$ cat src/rtl/count_display_pkg.sv
// count_display_pkg: shared types and constants for the count display driver
package count_display_pkg;
  localparam int BCD_W      = 4;
  localparam int NUM_DIGITS = 3;
  localparam int ITERS      = 8;
  typedef enum logic [1:0] {IDLE, CONVERT, LATCH} state_t;
  localparam logic [6:0] SEG_0     = 7'b1000000;
  localparam logic [6:0] SEG_1     = 7'b1111001;
  localparam logic [6:0] SEG_2     = 7'b0100100;
  localparam logic [6:0] SEG_3     = 7'b0110000;
  localparam logic [6:0] SEG_4     = 7'b0011001;
  localparam logic [6:0] SEG_5     = 7'b0010010;
  localparam logic [6:0] SEG_6     = 7'b0000010;
  localparam logic [6:0] SEG_7     = 7'b1111000;
  localparam logic [6:0] SEG_8     = 7'b0000000;
  localparam logic [6:0] SEG_9     = 7'b0010000;
  localparam logic [6:0] SEG_BLANK = 7'b1111111;
  localparam logic [2:0] AN_0      = 3'b110;
  localparam logic [2:0] AN_1      = 3'b101;
  localparam logic [2:0] AN_2      = 3'b011;
  function automatic logic [BCD_W-1:0] add3(input logic [BCD_W-1:0] n);
    return (n >= 4'd5) ? n + 4'd3 : n;
  endfunction
endpackage

$ cat src/rtl/bcd_to_seg7.sv
// bcd_to_seg7: combinational BCD nibble to active-low {g,f,e,d,c,b,a} decoder
module bcd_to_seg7
  import count_display_pkg::*;
(
  input  logic [BCD_W-1:0] i_bcd,
  output logic [6:0]       o_seg
);
  // Values above 9 cannot come from a valid conversion and show as dark
  always_comb begin
    o_seg = SEG_BLANK;
    case (i_bcd)
      4'd0: o_seg = SEG_0;
      4'd1: o_seg = SEG_1;
      4'd2: o_seg = SEG_2;
      4'd3: o_seg = SEG_3;
      4'd4: o_seg = SEG_4;
      4'd5: o_seg = SEG_5;
      4'd6: o_seg = SEG_6;
      4'd7: o_seg = SEG_7;
      4'd8: o_seg = SEG_8;
      4'd9: o_seg = SEG_9;
      default: o_seg = SEG_BLANK;
    endcase
  end
endmodule

$ cat src/rtl/count_display_driver.sv
// count_display_driver: double-dabble BCD conversion of Count driving a 3-digit muxed common-anode display; COUNT_DISPLAY_LZ_BLANK_EN enables leading-zero blanking
module count_display_driver
  import count_display_pkg::*;
#(
  parameter int REFRESH_DIV = 100000,
  parameter int CNT_W       = 8
) (
  input  logic                        CLK,
  input  logic                        RST,
  input  logic [CNT_W-1:0]            Count,
  input  logic                        Load,
  output logic                        Busy,
  output logic                        Done,
  output logic [NUM_DIGITS*BCD_W-1:0] Digits,
  output logic [6:0]                  Seg,
  output logic [2:0]                  Anode
);
  localparam int RW = $clog2(REFRESH_DIV);
  localparam int DW = NUM_DIGITS * BCD_W;
  state_t                r_state;
  state_t                w_state_nxt;
  logic [CNT_W-1:0]      r_shift;
  logic [DW-1:0]         r_bcd;
  logic [DW-1:0]         w_adj;
  logic [2:0]            r_iter;
  logic                  r_done;
  logic [DW-1:0]         r_digits;
  logic [DW-1:0]         w_digits_nxt;
  logic [RW-1:0]         r_ref;
  logic                  w_wrap;
  logic [1:0]            r_idx;
  logic [1:0]            w_idx_nxt;
  logic [BCD_W-1:0]      w_nib;
  logic [6:0]            w_seg_raw;
  logic                  w_blank;
  logic [6:0]            r_seg;
  logic [2:0]            r_anode;

  assign Busy   = r_state != IDLE;
  assign Done   = r_done;
  assign Digits = r_digits;
  assign Seg    = r_seg;
  assign Anode  = r_anode;

  // Next-state logic: Load only matters in IDLE, so loads during CONVERT/LATCH are dropped
  always_comb begin
    w_state_nxt = r_state;
    case (r_state)
      IDLE:    w_state_nxt = Load ? CONVERT : IDLE;
      CONVERT: w_state_nxt = (r_iter == 3'(ITERS - 1)) ? LATCH : CONVERT;
      LATCH:   w_state_nxt = IDLE;
      default: w_state_nxt = IDLE;
    endcase
  end

  // State register
  always_ff @(posedge CLK or negedge RST) begin
    if (!RST) r_state <= IDLE;
    else      r_state <= w_state_nxt;
  end

  assign w_adj = {add3(r_bcd[11:8]), add3(r_bcd[7:4]), add3(r_bcd[3:0])};

  // Conversion datapath: one add-3-then-shift step per clock, digits published only at LATCH
  always_ff @(posedge CLK or negedge RST) begin
    if (!RST) begin
      r_shift  <= '0;
      r_bcd    <= '0;
      r_iter   <= '0;
      r_done   <= 1'b0;
      r_digits <= '0;
    end else begin
      r_done <= 1'b0;
      case (r_state)
        IDLE: if (Load) begin
          r_shift <= Count;
          r_bcd   <= '0;
          r_iter  <= '0;
        end
        CONVERT: begin
          {r_bcd, r_shift} <= {w_adj, r_shift} << 1;
          r_iter           <= r_iter + 3'd1;
        end
        LATCH: begin
          r_digits <= r_bcd;
          r_done   <= 1'b1;
        end
        default: ;
      endcase
    end
  end

  // Seg/Anode are registered from next-cycle index and digits so they always match Digits and each other
  always_comb begin
    w_wrap       = r_ref == RW'(REFRESH_DIV - 1);
    w_idx_nxt    = w_wrap ? ((r_idx == 2'd2) ? 2'd0 : r_idx + 2'd1) : r_idx;
    w_digits_nxt = (r_state == LATCH) ? r_bcd : r_digits;
    w_nib        = (w_idx_nxt == 2'd0) ? w_digits_nxt[3:0] :
                   (w_idx_nxt == 2'd1) ? w_digits_nxt[7:4] : w_digits_nxt[11:8];
`ifdef COUNT_DISPLAY_LZ_BLANK_EN
    w_blank      = ((w_idx_nxt == 2'd2) && (w_digits_nxt[11:8] == 4'd0)) ||
                   ((w_idx_nxt == 2'd1) && (w_digits_nxt[11:4] == 8'd0));
`else
    w_blank      = 1'b0;
`endif
  end

  bcd_to_seg7 u_dec (
    .i_bcd (w_nib),
    .o_seg (w_seg_raw)
  );

  // Refresh scan: free-running divider steps the digit index; units digit shown at reset
  always_ff @(posedge CLK or negedge RST) begin
    if (!RST) begin
      r_ref   <= '0;
      r_idx   <= 2'd0;
      r_seg   <= SEG_0;
      r_anode <= AN_0;
    end else begin
      r_ref   <= w_wrap ? '0 : r_ref + RW'(1);
      r_idx   <= w_idx_nxt;
      r_seg   <= w_blank ? SEG_BLANK : w_seg_raw;
      r_anode <= (w_idx_nxt == 2'd0) ? AN_0 : (w_idx_nxt == 2'd1) ? AN_1 : AN_2;
    end
  end
endmodule

$ cat config.mk
export PLATFORM = ihp-sg13g2
export DESIGN_NAME = count_display_driver
export DESIGN_NICKNAME = d
export VERILOG_FILES = /design/src/rtl/count_display_pkg.sv /design/src/rtl/bcd_to_seg7.sv /design/src/rtl/count_display_driver.sv
export SDC_FILE = /design/constraint.sdc
export NUM_CORES = 1
export LEC_CHECK = 0
export ABC_AREA = 1
export BUFFER_PORTS_ARGS = -buffer_cell sg13g2_buf_4
export CELL_PAD_IN_SITES_DETAIL_PLACEMENT = 1
export CELL_PAD_IN_SITES_GLOBAL_PLACEMENT = 1
export CORE_MARGIN = 22
export CORE_UTILIZATION = 35
export DETAILED_ROUTE_END_ITERATION = 12
export PLACE_DENSITY_LB_ADDON = 0.1
export SYNTH_ARGS = -nofsm -noshare
export SYNTH_HDL_FRONTEND = slang
export SYNTH_SLANG_ARGS = --single-unit
$ cat constraint.sdc
create_clock -name CLK -period 2.3 [get_ports CLK]
set_input_delay 0.115 -clock CLK [delete_from_list [all_inputs] [get_ports CLK]]
set_output_delay 0.115 -clock CLK [all_outputs]
set_load 0.02 [all_outputs]
==> results.txt <==
----------------------------------------------------
[Run status]
  Run status ... complete, but fails checks
  Violations in the final reports ... max-fanout violations

[Timing]
  Hold slack ... 0.0927 ns
  Final-report setup violation count ... 0
  Count of endpoints failing hold in the final timing report ... 0
  Rel. slew slack ... 90.1%
  Time the worst path needs with I/O delays and setup ... 1.77 ns
  Number of max-slew violations in the final report ... 0
  Setup repair after global routing missed its margin ... no
  Pins over their fanout limit ... 1
  Tightest Pin Transition ... 0.249 ns
  Portion of the clock cycle consumed by the worst path in the final layout ... 76.9%
  Maximum clock frequency ... 0.565 GHz
  Worst Skew ... 0.00754 ns
  Total Neg Setup Slack ... 0 ns

[Drt]
  Count of nets left with antenna violations after detail routing ... 0
  Metal3 WL ... 4500 um
  Metal4 layer wire length in the routed design ... 27 um
  DR vias ... 2429
  Number of DRC violations after detailed routing ... 0
  Max layer used ... Metal4
  Routed wire length ... 10200 um
  Vias per cell ... 5.48
  Violation count after the first detailed-routing iteration ... 56
  Total iterations of the first detailed-routing run ... 4
  Average wire per standard cell ... 22.9 um
  Metal2 routed wirelength after detailed routing ... 5620 um

[Layout]
  Number of antenna diodes ... 0
  Number of nets in the layout ... 443
  Synthesis-to-finish area growth ... 21.3%
  Count of filler cells inserted in the layout ... 1094
  Share of cells above drive strength 1 ... 14.9%
  Non-filler cells, final ... 443

[Worst setup path]
  Critical Path AT ... 1.98 ns
  R2R cell count ... 14
  Required @ worst endpoint ... 2.51 ns
  Critical-path cell list ... inv_1 -> nor2_1 -> buf_1 -> buf_2 -> buf_1 -> nand2_1 -> o21ai_1 -> inv_1 -> nand2_1 -> nand2_1 -> nor2_2 -> inv_1 -> nand2_1 -> nand3_1
  Largest driver fanout on the critical path ... 8
  Capturing element type of the critical path ... flip-flop
  Largest stage delay on the critical path ... 0.23 ns
  Crit path top cell by count ... sg13g2_nand2_1
  Slowest cell on the critical path ... sg13g2_buf_1
  Classification of the worst setup path ... flip-flop to flip-flop
  Worst setup SP type ... flip-flop

[Clocking]
  Later-pin clock latency in the skew report ... 0.33 ns
  Clock buffer depth ... 2
  Number of clock buffers inserted by TritonCTS ... 17
  H-tree levels ... 4
  TritonCTS clock tree ... done
  Clock slew at the register clock pins of the worst setup and hold paths ... 0.03 ns
  Post-CTS Setup Repair Bufs ... 0
  Post-CTS Hold Fix Bufs ... 9
  Clock sink count ... 67
  Clock root cell ... sg13g2_buf_4
  PostCTS Resize Cnt ... 0

[Yosys]
  Count of state elements after synthesis ... 67
  XOR/XNOR Fraction of Synth Area ... 2.85%
  Cell with the most instances after synthesis ... sg13g2_nand2_1
  Largest family of logic cells by synthesized area ... simple AND/OR/NAND/NOR gates
  Area of the mapped netlist ... 5610 um2
  Mapped Cells ... 358
  Cell accounting for the most synthesized area ... sg13g2_dfrbpq_1
  Multiplexer share of the synthesized area ... 0%
  Most instantiated cells after synthesis ... sg13g2_nand2_1 (70), sg13g2_dfrbpq_1 (67), sg13g2_inv_1 (63), sg13g2_nor2_1 (38), sg13g2_o21ai_1 (34)
  Synthesized-area fraction occupied by and/or/nand/nor cells ... 21.6%
  Net Count, Synth ... 369
  Share of the synthesized area in the top cell type ... 58.5%
  Syn Area/Cell ... 15.7 um2
  Portion of the post-synthesis area used by sequential elements ... 58.5%
  Number of warnings reported in the yosys synthesis log ... 1
  Top post-synthesis cells by area ... sg13g2_dfrbpq_1 (58%), sg13g2_nand2_1 (9.1%), sg13g2_inv_1 (6.1%)
  Most used DFF post-synth ... sg13g2_dfrbpq_1
  Area fraction in compound gates after synthesis ... 9.95%
  Synth cell types ... 22

[Floorplan]
  Number of placement rows ... 33
  Number of ports placed on the die boundary ... 35
  Die Footprint ... 29100 um2
  Die Span X ... 171 um
  Overall die height ... 171 um
  Core area ... 15700 um2
  TAP cells ... 0
  Initial cell density of the core ... 35.6%

[Placed design]
  Placed Cells ... 404
  Final GP Congestion ... 0.491
  Buffers added on ports ... 34
  Post-detailed-placement half-perimeter wirelength ... 7930 um

[Global routing]
  Global route overflow ... 0
  Wire length of the first global-routing pass ... 16900 um
  Via count of the first global-routing pass ... 2781
  Antenna violations before repair ... 0
  All-layer global routing usage ... 5.17%
  Maximum number of pins on one net before global-route repair ... 17

[Pwr]
  Power density over cell area ... 603 nW/um2
  Pleak ... 558 nW
  Worst vdd ir ... 0.00580 V
  Total Power ... 0.00411 W

[Min path]
  Hold-critical path depth ... 5
  Path type of the worst min-delay path ... input pin to flip-flop

[Flow run]
  Max-capacitance violation count ... 0

----------------------------------------------------
## layout by cell type, fill, tap and decap left out
master	n
sg13g2_nor2b_1	5
sg13g2_nand3_1	17
sg13g2_dlygate4sd3_1	9
sg13g2_a22oi_1	9
sg13g2_nor2_1	38
sg13g2_inv_1	76
sg13g2_xor2_1	1
sg13g2_dfrbpq_1	67
sg13g2_nand2b_1	2
sg13g2_nor3_1	7
sg13g2_xnor2_1	10
sg13g2_nand2_2	4
sg13g2_a21o_1	2
sg13g2_inv_4	1
sg13g2_nor2_2	3
sg13g2_nand4_1	1
sg13g2_o21ai_1	34
sg13g2_buf_1	15
sg13g2_inv_2	1
sg13g2_nor2b_2	1
sg13g2_nand2_1	70
sg13g2_buf_4	35
sg13g2_buf_8	16
sg13g2_nor3_2	3
sg13g2_buf_2	2
sg13g2_a21oi_1	14
## cell type report
type                            count  area (um2)  share of cell area (%)
Clock buffer                       17         392                    5.76
Clock inverter                     13        70.8                    1.04
Inverter                           65         361                    5.31
Multi-Input combinational cell    221        1930                    28.4
Sequential cell                    67        3280                    48.2
Timing Repair Buffer               60         767                    11.3
## registers in the layout, indices dropped and copies added, names as in the netlist
name / cells
r_iter: 3
r_ref: 17
r_idx: 2
Digits: 12
Seg: 7
Anode: 3
r_bcd: 12
Done: 1
r_state: 2
r_shift: 8
## cell families after synthesis
kind of cell,count (synthesis)
buffers and inverters,70
AOI/OAI and AO/OA,59
xor gates and xnor gates,11
and+or+nand+nor,151
DFF,67
## report_power, final
part           internal [W]  switching [W]
logic              0.000424       0.000622
clock network      0.000540       0.000345
registers           0.00205       0.000119
## per-layer routing
layer	GRT usage (%)	vias to the layer above
Metal1	-	1339
Metal2	13.0	1078
Metal3	8.24	12
Metal4	0	0
Metal5	0	-
## metrics by stage
stage / setup slack, ns / util [%] / cell area [um2]
after floorplan: 0.799 / - / 5610
after global placement: 0.557 / 39.3 / 6200
final: 0.532 / 43.2 / 6810
after detailed placement: 0.542 / 39.3 / 6200
after global routing: 0.253 / 43.2 / 6810
after CTS: 0.527 / 43.2 / 6810
## worst paths after layout
| check | start | end | slack, ns |
|---|---|---|---|
| worst max-delay path | r_state[1]$_DFF_PN0_ | Seg[3]$_DFF_PN0_ | 0.53 |
| worst min-delay path | Load | r_shift[0]$_DFFE_PN0P_ | 0.09 |
| worst max register to register | r_state[1]$_DFF_PN0_ | Seg[3]$_DFF_PN0_ | 0.53 |
| worst min register to register | r_ref[0]$_DFF_PN0_ | r_ref[0]$_DFF_PN0_ | 0.29 |
| max in group asynchronous | RST | r_ref[5]$_DFF_PN0_ | 1.24 |
| min in group asynchronous | RST | Digits[1]$_DFF_PN0_ | 0.36 |
## critical path: cells and delay by family (launching register included)
family | cells | cell delay, ns
flops | 1 | 0.19
simple gates | 7 | 0.67
buf+inv | 6 | 0.74
compound gates | 1 | 0.05
Power figures use the tool's default switching activity.
